<file path="src/rtl/acondicionar_botones.sv">
// Button conditioning: synchronize, debounce, optional hold-to-repeat, and
// serialize press events into single-cycle move pulses in fixed priority order.
module acondicionar_botones #(
  parameter int DEBOUNCE_CYCLES = 16,
  parameter int REPEAT_CYCLES   = 0
) (
  input  logic       clk,
  input  logic       reset,
  input  logic       btn_arriba,
  input  logic       btn_abajo,
  input  logic       btn_derecha,
  input  logic       btn_izquierda,
  output logic       arriba,
  output logic       abajo,
  output logic       derecha,
  output logic       izquierda,
  output logic [3:0] nivel
);

  localparam int CW = $clog2(DEBOUNCE_CYCLES + 1);
  localparam int RW = (REPEAT_CYCLES < 2) ? 2 : $clog2(REPEAT_CYCLES + 1);
  localparam logic [CW-1:0] DEB_LAST = CW'(DEBOUNCE_CYCLES - 1);

  logic [3:0] raw;
  logic [3:0] level_vec;
  logic [3:0] rise_vec;
  logic [3:0] rep_vec;
  logic [3:0] pending_q, pending_d;
  logic [3:0] pulse_q, pulse_d;

  assign raw = {btn_arriba, btn_abajo, btn_derecha, btn_izquierda};

  for (genvar gi = 0; gi < 4; gi++) begin : g_btn
    logic          sync1_q, sync2_q;
    logic          level_q, level_d;
    logic [CW-1:0] cnt_q, cnt_d;

    // Level flips on the edge where the mismatch count would reach DEBOUNCE_CYCLES.
    always_comb begin
      level_d = level_q;
      cnt_d   = '0;
      if (sync2_q != level_q) begin
        if (cnt_q == DEB_LAST) begin
          level_d = ~level_q;
        end else begin
          cnt_d = cnt_q + 1'b1;
        end
      end
    end

    always_ff @(posedge clk or negedge reset) begin
      if (!reset) begin
        sync1_q <= 1'b0;
        sync2_q <= 1'b0;
        level_q <= 1'b0;
        cnt_q   <= '0;
      end else begin
        sync1_q <= raw[gi];
        sync2_q <= sync1_q;
        level_q <= level_d;
        cnt_q   <= cnt_d;
      end
    end

    assign level_vec[gi] = level_q;
    assign rise_vec[gi]  = level_d & ~level_q;

    if (REPEAT_CYCLES != 0) begin : g_rep
      localparam logic [RW-1:0] REP_LAST = RW'(REPEAT_CYCLES - 1);
      logic [RW-1:0] rep_q, rep_d;
      logic          hit;

      // Counting only while the level stays high keeps a release edge from firing a repeat.
      always_comb begin
        rep_d = '0;
        hit   = 1'b0;
        if (level_q && level_d) begin
          if (rep_q == REP_LAST) begin
            hit = 1'b1;
          end else begin
            rep_d = rep_q + 1'b1;
          end
        end
      end

      always_ff @(posedge clk or negedge reset) begin
        if (!reset) begin
          rep_q <= '0;
        end else begin
          rep_q <= rep_d;
        end
      end

      assign rep_vec[gi] = hit;
    end else begin : g_norep
      assign rep_vec[gi] = 1'b0;
    end
  end

  always_comb begin
    pulse_d = 4'b0000;
    if (pending_q[3]) begin
      pulse_d = 4'b1000;
    end else if (pending_q[2]) begin
      pulse_d = 4'b0100;
    end else if (pending_q[1]) begin
      pulse_d = 4'b0010;
    end else if (pending_q[0]) begin
      pulse_d = 4'b0001;
    end
    // New events are OR'd in after the grant clear, so a same-edge set survives.
    pending_d = (pending_q & ~pulse_d) | rise_vec | rep_vec;
  end

  always_ff @(posedge clk or negedge reset) begin
    if (!reset) begin
      pending_q <= 4'b0000;
      pulse_q   <= 4'b0000;
    end else begin
      pending_q <= pending_d;
      pulse_q   <= pulse_d;
    end
  end

  assign {arriba, abajo, derecha, izquierda} = pulse_q;
  assign nivel = level_vec;

endmodule

</file>
<file path="config.mk">
export PLATFORM = asap7
export DESIGN_NAME = acondicionar_botones
export DESIGN_NICKNAME = d
export VERILOG_FILES = /design/src/rtl/acondicionar_botones.sv
export SDC_FILE = /design/constraint.sdc
export NUM_CORES = 1
export LEC_CHECK = 0
export BUFFER_PORTS_ARGS = -buffer_cell BUFx2_ASAP7_75t_R
export CELL_PAD_IN_SITES_DETAIL_PLACEMENT = 0
export CELL_PAD_IN_SITES_GLOBAL_PLACEMENT = 1
export CORE_ASPECT_RATIO = 1.75
export CORE_MARGIN = 1
export CORE_UTILIZATION = 53
export CORNER = BC
export CTS_CLUSTER_DIAMETER = 50
export DETAILED_ROUTE_END_ITERATION = 8
export PLACE_DENSITY = 0.81
export SLEW_MARGIN = 20
export SYNTH_ARGS = -nofsm -noshare
export SYNTH_HDL_FRONTEND = slang
export SYNTH_SLANG_ARGS = --single-unit
</file>
<file path="constraint.sdc">
# times in ps, capacitances in fF
create_clock -name clk -period 290 [get_ports clk]
set_input_delay 29 -clock clk [delete_from_list [all_inputs] [get_ports clk]]
set_output_delay 29 -clock clk [all_outputs]
set_load 2 [all_outputs]
</file>
==> run summary, run 1 <==
The flow ran to the end, and the final reports show no timing, DRC or antenna violations. Synthesis handed over a netlist of 134 instances. The hold-critical path depth was 3; the final layout net count was 203.

The run gives 0.542 as the starting density of the core. The post-route fraction of the period consumed by the critical path came out at 0.515. Entering global routing, the biggest net connects 41 pins. In this run the worst hold path is classified as in -> reg. The critical path in this run is classified as reg -> out. Counting along the longest clock path gives a buffer depth of 2.

The worst-case IR drop observed on VDD is 5520 uV. Subtracting the final worst setup slack from the clock period gives 149 ps. In this run the static leakage power is 11.6 nW. Timing would allow up to 6.70 GHz. The endpoint class of the critical path was an output pin. The average instance area after synthesis works out to 0.174 um2. In this run, the number of DRC markers left after iteration 0 of detailed routing was 25. For the worst setup path, the data arrival time is 120 ps. The floorplan step set the die width to 7.01 um. The residual overflow from global routing was 0; the worst hold slack was 9.73 ps.

The number of remaining DRC errors is 0. The area share of xor/xnor cells in the synthesized design was 0.0551; the clock net sink count was 40. The mapped cell area is 23.3 um2, and the compound-gate portion of the synthesized area is 0.0576. The count of nets left with antenna violations after detail routing was 0; the register clock-pin slew on the reported worst setup and hold paths was 27 ps. Max-cap violations in this run came to 0. Total number of vias: 1324. The area fraction in and, or, nand and nor cells after synthesis was 0.178.

At the worst endpoint, the required time is 261 ps. After routing, the total negative slack on setup checks comes to 0 ps. After floorplanning, the core was divided into 32 placement rows.

The quantity of I/O buffers inserted on ports is 13. The die height works out to 10.8 um. The slew at the pin closest to its max-slew limit works out to 131 ps.

The logs give 0.589 for the worst-case headroom to the max-slew limit and 0 for the count of instances resized after the clock tree is built. STA classifies the critical path startpoint as a flop. The adder-cell share of the synthesized area was 0; the total wirelength of the detailed-routed design was 313 um. The critical path contains buffers and inverters numbering 2 combined. The estimated wirelength of the detail-placed design is 233 um, and the worst reg-to-reg path cell count is 3. The first detailed-routing pass ran for 2 iterations. On the worst path, the slowest cell contributes a delay of 52 ps. For the final number of setup-violating endpoints, the log shows 0.

The placeable core region came out at 42.9 um2. The number of gates on the worst path with buffers counted works out to 2. The first global-routing pass estimated 552 um of wire. The die covers 75.5 um2. The number of max-slew violations in the final report came out at 0. The count of distinct cell types in the synthesized netlist is 17. The logs give 5 for the total clock buffers created by CTS and 0 for the final hold violation count.

The slowest cell on the critical path is DFFASRHQNx1_ASAP7_75t_R. The signal on the critical path passes through INVx1 > BUFx2. Total power for the finished layout comes to 0.000301 W. The flip-flop and latch count after synthesis is 40. The number of warning messages in the yosys log was 1; the ratio of cells with drive above 1 in the final layout was 0.268. The run gives 14 as the number of top-level design ports. The maximum clock skew at final layout came out at 3.64 ps. The tools report the buffer cell driving the clock tree root as BUFx2_ASAP7_75t_R.

Routability-driven placement finished with a final weighted congestion of 0.507. The critical path's top delay family is flip-flops. The repair_antennas step left the layout with diodes totalling 0. The layout-stage area growth over the synthesis result works out to 24.0%. The run gives 142 ps as the setup slack of the most critical reg-to-reg path. In this run the power density over the cells is 10400 mW/mm2. In the routed layout, each cell is associated on average with a via count of 5.05. The logs give 0.0578 for the global-route usage over all layers and 1298 for the number of global-route vias before repair. At the placement stage, the worst setup path has a slack of 144 ps.

The worst-skew pair later-pin latency came out at 39 ps. TritonCTS built the clock tree. Setup repair after global routing left no endpoint under its margin. Of all nets on the critical path, the largest fanout is 3.

The maximum level of the CTS H-tree came out at 2. The worst path meets setup with 141 ps of slack. The top cell types in the final layout, fill and taps aside, are DFFASRHQNx1_ASAP7_75t_R (40), TIEHIx1_ASAP7_75t_R (40), BUFx2_ASAP7_75t_R (26), INVx1_ASAP7_75t_R (23), AND3x1_ASAP7_75t_R (14). Largest family of logic cells by synthesized area: simple AND/OR/NAND/NOR gates.

The per-cell routed wire length is 1.19 um, and the sequential share of the synthesized area is 0.651.
[worst paths after layout]
check / startpoint / end
max in group asynchronous: reset / g_btn[2].sync1_q
hold / removal: btn_izquierda / g_btn[0].sync1_q
min in group asynchronous: reset / g_btn[1].cnt_q[3]
setup / recovery: g_btn[0].level_q / nivel[0]
hold reg to reg: g_btn[0].sync1_q / g_btn[0].sync2_q
setup reg to reg: g_btn[0].cnt_q[0] / pending_q[0]
[synthesized netlist by cell type]
library cell,instances,share of area
DFFASRHQNx1_ASAP7_75t_R,40,0.65
INVx1_ASAP7_75t_R,23,0.043
AND3x1_ASAP7_75t_R,14,0.053
AND2x2_ASAP7_75t_R,10,0.038
XOR2x2_ASAP7_75t_R,8,0.055
OR3x1_ASAP7_75t_R,6,0.023
NAND2x1_ASAP7_75t_R,5,0.019
NOR2x1_ASAP7_75t_R,5,0.019
OAI21x1_ASAP7_75t_R,5,0.025
BUFx2_ASAP7_75t_R,4,0.013
OA21x2_ASAP7_75t_R,4,0.018
OR4x1_ASAP7_75t_R,4,0.018
AO32x1_ASAP7_75t_R,2,0.010
AOI21x1_ASAP7_75t_R,1,0.0050
OR3x4_ASAP7_75t_R,1,0.0056
OR4x2_ASAP7_75t_R,1,0.0050
TIEHIx1_ASAP7_75t_R,1,0.0019
[worst reg2reg max path: stages (launching register included)]
cell and delay [ps]:
DFFASRHQNx1_ASAP7_75t_R 58, OR4x2_ASAP7_75t_R 42, OR4x1_ASAP7_75t_R 31, OAI21x1_ASAP7_75t_R 7
[sequential cells by signal, summed over array words and instances (netlist names)]
| name | count |
|---|---|
| g_btn.cnt_q | 20 |
| g_btn.level_q | 4 |
| g_btn.sync1_q | 4 |
| g_btn.sync2_q | 4 |
| pending_q | 4 |
| pulse_q | 4 |
[power breakdown]
part / total, W / leakage, nW / switching, W / internal [W]
Clock: 0.000123 / 0.571 / 0.0000669 / 0.0000562
Sequential: 0.000147 / 4.23 / 0.00000858 / 0.000139
Combinational: 0.0000304 / 6.83 / 0.0000154 / 0.0000149
[logic make-up (layout without fill, tap and decap cells)]
family                 Yosys count  count (layout)
XOR/XNOR                         8               8
flip-flops                      40              40
AND/OR/NAND/NOR                 46              46
buffers and inverters           27              52
AO/OA/AOI/OAI                   12              12
other                            1              40
[area by class of cell]
cell class,instances,area [um2]
multi-input combinational,66,6.78
fill,229,14.0
sequential,40,15.2
clock buffer,7,0.714
tap,64,1.87
tie,40,1.75
clock inverter,1,0.0729
timing repair buffer,21,1.53
inverter,23,1.01
[stage by stage]
stage | utilization | std cells | area [um2]
detailed placement | 0.641 | 246 | 27.5
global route | 0.673 | 262 | 28.9
CTS | 0.673 | 262 | 28.9
finish | 0.673 | 262 | 28.9
floorplan | - | 173 | 25.0
global placement | 0.641 | 246 | 27.5
[repair_timing]
| action | CTS | global route |
|---|---|---|
| endpoints found under the setup margin | 0 | 0 |
| setup buffers | 0 | 0 |
| hold endpoints to repair | 4 | 0 |
| hold buffers | 8 | 0 |
[layer usage]
metal  wire length [um]  up-vias  GRT usage
M4                   20       11     0.0253
M5                    9        0     0.0246
M2                  103      757      0.102
M7                    0        -          0
M1                    -      506          -
M6                    0        0          0
M3                  179       50      0.130
Note: power is estimated with default switching activity, not from simulation.
==> run 2: changes to the inputs <==
--- a/config.mk
+++ b/config.mk
@@ -10,11 +10,11 @@
 export CELL_PAD_IN_SITES_GLOBAL_PLACEMENT = 1
 export CORE_ASPECT_RATIO = 1.75
 export CORE_MARGIN = 1
-export CORE_UTILIZATION = 53
+export CORE_UTILIZATION = 44
 export CORNER = BC
 export CTS_CLUSTER_DIAMETER = 50
 export DETAILED_ROUTE_END_ITERATION = 8
-export PLACE_DENSITY = 0.81
+export PLACE_DENSITY = 0.72
 export SLEW_MARGIN = 20
 export SYNTH_ARGS = -nofsm -noshare
 export SYNTH_HDL_FRONTEND = slang
==> constraint.sdc (replaced) <==
# times in ps, capacitances in fF
create_clock -name clk -period 120 [get_ports clk]
set_input_delay 12 -clock clk [delete_from_list [all_inputs] [get_ports clk]]
set_output_delay 12 -clock clk [all_outputs]
set_load 2 [all_outputs]
==> run 2 against run 1 <==
Against the previous run: the flow now finishes with violations (negative setup slack); count of clock-buffer cells in the layout up 1; critical endpoint is now pending_q[0]; global-route usage down 0.36 points; highest routed layer unchanged; worst hold slack worse by 5.6 ps; via count up 9.0%.
==> run summary, run 2 (synthesis gave the netlist of run 1 again) <==
The run finished, with violations left. The tool flagged a number of max-cap violations equal to 0. The region available for standard cell placement spans 51.5 um2. Final layout net count: 240. Setup repair after global routing could not meet its margin everywhere. The checks that failed: negative setup slack.

Maximum level of the CTS H-tree: 2. The worst setup path is of the reg -> reg kind. For this run, design rule violations remaining after detail routing come to 0.

The number of top-level design ports is 14, and the post-detailed-route via-to-cell ratio is 4.73. Required time of the critical path: 148 ps. The final hold violation count came out at 0.

At the pin with the least slew margin, the transition time is 54.8 ps. The setup TNS came out at -136 ps. g_btn.cnt_q holds more flip-flops than any other register. Maximum net fanout on the critical path: 4. Measured in cells, the most critical reg-to-reg path has a length of 3.

The global-route usage over all layers was 0.0541; the worst-case headroom to the max-slew limit was 0.829. The die is 11.6 um tall. The number of flip-flops under the largest register name is 20.

For this run, the slowest stage of the critical path takes 53 ps. The clock net in this run drives a total of 40 sinks. Port buffering added 13 buffers. The critical path goes through OR4x2 > OR4x1 > OAI21x1.

Setup violations remaining at the end of the flow were counted as 27. The tightest min-delay check is of the in -> async type. The detailed router placed 1443 vias in this run. Layout-stage area growth over the synthesis result: 38.9%. The buffer cell driving the clock tree root is BUFx2_ASAP7_75t_R. The worst setup path is captured at a flop. Across the VDD grid, the largest voltage drop is 12000 uV.

The register clock-pin slew on the reported worst setup and hold paths was 25 ps; the worst setup timing slack at the placement stage was -21.7 ps. Entering global routing, the biggest net connects 25 pins. The tools report the worst path setup slack after routing as -14.7 ps.

After floorplanning, the core was divided into 35 placement rows. The run gives 0 as the diode insertion count for antenna repair. For the final weighted congestion in routability-driven placement, the log shows 0.512. The post-route fraction of the period consumed by the critical path is 1.12, and the residual overflow from global routing is 0. The run gives 15.2 um2 as the register area. Ratio of cells with drive above 1 in the final layout: 0.383. The tools report the count of nets left with antenna violations after detail routing as 0. The share of the core filled with cells is 0.628. The first-pass detailed-route iteration total is 2, and the maximum clock rate is 7.42 GHz.

The estimated wirelength of the detail-placed design came out at 241 um. The run gives 38 ps as the worst-skew pair later-pin latency. The run gives 26 as the number of DRC markers in iteration 0. On the critical path, the stage with the largest delay is an instance of DFFASRHQNx1_ASAP7_75t_R. TritonCTS created 5 clock buffers.

The tools report the number of global-route vias before repair as 1500. The kind of start point of the critical path is a flop. The tools report the area used by multi-input combinational logic as 6.78 um2.

TritonCTS built the clock tree. Number of max-slew violations in the final report: 0. The die covers 87.2 um2. The die is 7.50 um wide. The top cell types in the final layout, fill and taps aside, are DFFASRHQNx1_ASAP7_75t_R (40), TIEHIx1_ASAP7_75t_R (40), BUFx3_ASAP7_75t_R (33), BUFx2_ASAP7_75t_R (29), INVx1_ASAP7_75t_R (23). The maximum clock skew at final layout is 2.83 ps.

The shortest period the worst path allows was 135 ps; the per-cell routed wire length was 1.14 um. For this design the static power due to leakage is 16.0 nW. For this block, the routed nets add up to 348 um of wire.

The run gives 266 as the number of fill cells in the layout. Dividing total power by cell area gives a power density of 22700 mW/mm2. The tools report the starting density of the core as 0.452.

STA puts the critical path data arrival time at 162 ps. In this run the deepest clock path goes through 2 buffers. The first global-routing pass estimated 612 um of wire.
[run 2: changes by cell type in the layout (fill, tap and decap cells not counted)]
cell,change
BUFx3_ASAP7_75t_R,+33
BUFx6f_ASAP7_75t_R,+3
INVx3_ASAP7_75t_R,-1
BUFx2_ASAP7_75t_R,+3
BUFx8_ASAP7_75t_R,-1
[run 2: layer usage]
layer / global-route usage / vias up / wire [um]
M7: 0 / - / 0
M6: 0 / 0 / 0
M5: 0.0206 / 0 / 8
M4: 0.0209 / 12 / 19
M3: 0.129 / 37 / 204
M2: 0.0906 / 814 / 116
M1: - / 580 / -
[run 2: stage by stage]
| stage | power (W) | hold slack [ps] | area, um2 | instances |
|---|---|---|---|---|
| floorplan | 0.000416 | -4.90 | 25.0 | 173 |
| global placement | 0.000452 | 13.1 | 29.3 | 270 |
| detailed placement | 0.000454 | 13.1 | 29.3 | 270 |
| CTS | 0.000735 | 3.40 | 32.2 | 304 |
| global route | 0.000758 | 3.54 | 32.4 | 305 |
| finish | 0.000733 | 4.17 | 32.4 | 305 |
[run 2: where the power goes]
| part | switching, W | total [W] | internal [W] |
|---|---|---|---|
| Sequential | 0.0000129 | 0.000348 | 0.000335 |
| Combinational | 0.0000528 | 0.000117 | 0.0000641 |
| Clock | 0.000153 | 0.000268 | 0.000115 |
| Total | 0.000219 | 0.000733 | 0.000514 |
[run 2: final timing paths]
check	to	startpoint	slack [ps]
worst max-delay path	pending_q[0]	g_btn[0].cnt_q[0]	-15
worst min-delay path	pending_q[0]	reset	4
worst max register to register	pending_q[0]	g_btn[0].cnt_q[0]	-15
worst min register to register	g_btn[1].sync2_q	g_btn[1].sync1_q	29
max in group asynchronous	g_btn[2].sync1_q	reset	90
min in group clk	g_btn[0].sync1_q	btn_izquierda	5
[run 2: repair_timing]
item,in CTS,in global routing
hold endpoints to repair,20,0
pin swaps,9,8
endpoints found under the setup margin,16,34
setup buffers,11,1
hold buffers,15,0
gates resized for setup,5,4
[run 2: cell type report]
cell class	count	share of cell area
inverter	23	0.0311
clock buffer	8	0.0212
multi-input combinational	66	0.210
timing repair buffer	58	0.152
tap	70	0.0631
tie	40	0.0541
sequential	40	0.469
[run 2: worst max-delay path, delay by kind of cell (launching register included)]
family | cells | cell delay, ps
AND/OR/NAND/NOR | 2 | 65
flip-flops | 1 | 53
AO/OA/AOI/OAI | 1 | 7
==> run 3: changes to the inputs <==
--- a/config.mk
+++ b/config.mk
@@ -6,11 +6,11 @@
 export NUM_CORES = 1
 export LEC_CHECK = 0
 export BUFFER_PORTS_ARGS = -buffer_cell BUFx2_ASAP7_75t_R
-export CELL_PAD_IN_SITES_DETAIL_PLACEMENT = 0
-export CELL_PAD_IN_SITES_GLOBAL_PLACEMENT = 1
+export CELL_PAD_IN_SITES_DETAIL_PLACEMENT = 2
+export CELL_PAD_IN_SITES_GLOBAL_PLACEMENT = 2
 export CORE_ASPECT_RATIO = 1.75
 export CORE_MARGIN = 1
-export CORE_UTILIZATION = 44
+export CORE_UTILIZATION = 38
 export CORNER = BC
 export CTS_CLUSTER_DIAMETER = 50
 export DETAILED_ROUTE_END_ITERATION = 8
==> run 3 against run 2 <==
Against the previous run: design area rose by 1.1%; combinational power rose by 6%; sequential power barely moved; via count rose by 2.5%; count of clock-buffer cells in the layout did not move; non-clock buffer count rose by 1; the flow still finishes with violations (negative setup slack); die area rose by 12%; critical path type unchanged; setup slack improved by 3.6 ps; routed wire length rose by 25%.
==> run summary, run 3 (synthesis gave the netlist of run 1 again) <==
More flip-flops sit in one register than any other, and that register is g_btn.cnt_q. The tools report the final design area excluding fillers as 32.7 um2. The worst setup path is launched from a flop.

For the final layout net count, the log shows 241. Diode insertion count for antenna repair: 0. The setup TNS came out at -137 ps.

The maximum net fanout on the critical path was 4; the ratio of cells with drive above 1 in the final layout was 0.386. The cell family contributing the most delay on the critical path is simple AND/OR/NAND/NOR gates. 14 I/O pins were placed. The tools report the endpoint class of the critical path as a flop.

The slew at the pin closest to its max-slew limit came out at 64.2 ps. The run gives 2 as the first-pass detailed-route iteration total. VDD sags by at most 9120 uV. For the final hold violation count, the log shows 0.

The shortest period the worst path allows works out to 131 ps. The critical path goes through OR4x2 > OR4x1 > OAI21x1. The power density over cell area is 22700 mW/mm2, and the first-pass GRT wire length is 741 um. In this run the standard cell core region covers 60.4 um2.

The run finished, with violations left. The area of the die is 97.8 um2, and the number of buffers and inverters on the critical path is 0. The highest layer used for signal routing is M5.

The placed instances occupy a cell area of 29.6 um2. The maximum buffer depth of the clock tree is 2, and the number of max-cap violations is 0. In the final routing, the length of wire on M2 measures 133 um.

In the layout the commonest cells are DFFASRHQNx1_ASAP7_75t_R (40), TIEHIx1_ASAP7_75t_R (40), BUFx3_ASAP7_75t_R (36), BUFx2_ASAP7_75t_R (26), INVx1_ASAP7_75t_R (23). Setup violations remaining at the end of the flow were counted as 30. The number of global-route vias before repair is 1615, and the post-route fraction of the period consumed by the critical path is 1.09. Type of the worst setup path: reg -> reg. The maximum clock skew at final layout was 3.06 ps. The final layout contains routed wiring with a total length of 436 um. The residual overflow from global routing is 0. For the total number of vias, the log shows 1479.

The number of remaining DRC errors was 0. The buffer cell driving the clock tree root was BUFx2_ASAP7_75t_R. On the worst path, the slowest cell contributes a delay of 49 ps. Data on the critical path arrives at its endpoint at 159 ps.

Summing internal, switching and leakage power gives 0.000741 W. The maximum level of the CTS H-tree was 2; the required time of the critical path was 148 ps. Summed over all nets, wire length on M3 after detailed routing comes to 272 um.

Dividing the detail-routed wire length by the instance count gives 1.40 um. Prior to clock tree synthesis, the placed netlist has a worst setup slack of -15.4 ps. The clock net in this run drives a total of 40 sinks. The area growth from synthesis to layout is 40.5%. The critical path starts at g_btn[0].cnt_q[1].

For the cell total after placement, the log shows 277. In this run the horizontal extent of the chip is 7.92 um. Clock-pin slew was measured on the worst setup and hold paths at 24 ps.

The quantity of I/O buffers inserted on ports was 13. The logs give 0 for the number of max-slew violations in the final report and 39 ps for the worst-skew pair later-pin latency. In this run the worst setup path terminates at pending_q[0]. The logs give 315 um for the estimated wirelength of the detail-placed design and 16.4 nW for the leakage component of the power.

The die height works out to 12.4 um. The finished layout holds 312 standard cells, fillers aside. The startpoint identified for the worst register-to-register timing path is g_btn[0].cnt_q[1]. The checks that failed: negative setup slack.

In this run the number of cells on the critical path is 3. The number of standard-cell rows in the floorplan is 38, and the maximum clock rate is 7.62 GHz. The total length of routed M4 wires came out at 20 um. Entering global routing, the biggest net connects 41 pins.

Clock tree synthesis inserted a total of 5 buffers. For the worst flop-to-flop path, the logic depth is 3. The post-detailed-route via-to-cell ratio works out to 4.74. The tools report the starting density of the core as 0.386.

Setup repair after global routing could not meet its margin everywhere. The number of DRC markers in iteration 0 is 16, and the setup slack of the most critical reg-to-reg path is -11 ps. The terminus of the critical flop-to-flop path was pending_q[0].

TritonCTS built the clock tree. The worst path setup slack after routing is -11.2 ps, and the number of flip-flops under the largest register name is 20. The congestion estimate from routability-driven global placement came to 0.495.

The type of the worst min-delay path is in -> async. The slowest cell on the critical path is DFFASRHQNx1_ASAP7_75t_R. The worst-case headroom to the max-slew limit was 0.799; the count of nets left with antenna violations after detail routing was 0.

For the global-route usage over all layers, the log shows 0.0626.
-- run 3: per-layer routing --
layer | track usage | vias to the layer above
M1 | - | 582
M2 | 0.0966 | 845
M3 | 0.156 | 39
M4 | 0.0239 | 13
M5 | 0.0228 | 0
M6 | 0 | 0
M7 | 0 | -
-- run 3: tightest hold or removal path, cell delays in order --
cell	delay [ps]
BUFx2_ASAP7_75t_R	10
BUFx2_ASAP7_75t_R	11
BUFx2_ASAP7_75t_R	12
BUFx6f_ASAP7_75t_R	19
-- run 3: worst min path at each step --
stage	endpoint	slack, ps	depth (start not counted)
2_1_floorplan	g_btn[0].cnt_q[0]	-5	0
3_3_place_gp	g_btn[1].sync1_q	13	1
3_5_place_dp	g_btn[0].sync1_q	13	1
4_1_cts	g_btn[1].sync1_q	3	4
5_1_grt	g_btn[2].sync1_q	3	4
6_report	g_btn[0].cnt_q[4]	2	4
-- run 3: area by class of cell --
cell class / instances / area, um2
flip-flops and latches: 40 / 15.2
well taps: 76 / 2.22
repair buffers: 59 / 5.12
clock buffers: 8 / 0.685
multi-input cells: 66 / 6.78
tie cells: 40 / 1.75
fillers: 411 / 27.7
inverters: 23 / 1.01
-- run 3: report_power, final --
group / switching (W) / internal [W] / total (W) / leakage (nW)
Clock: 0.000155 / 0.000115 / 0.000269 / 0.457
Combinational: 0.0000564 / 0.0000676 / 0.000124 / 11.7
Sequential: 0.0000126 / 0.000335 / 0.000348 / 4.23
-- run 3: through the flow --
step,util,hold slack [ps]
2_1_floorplan,-,-4.90
3_3_place_gp,0.490,13.1
3_5_place_dp,0.490,13.1
4_1_cts,0.539,3.15
5_1_grt,0.542,2.69
6_report,0.542,2.19
-- run 3: timing repair --
| action | in CTS | in global routing |
|---|---|---|
| setup buffers | 12 | 1 |
| hold buffers | 14 | 0 |
| gates resized for setup | 10 | 4 |
| hold endpoints to repair | 44 | 0 |
| endpoints found under the setup margin | 17 | 36 |
| pin swaps | 10 | 14 |
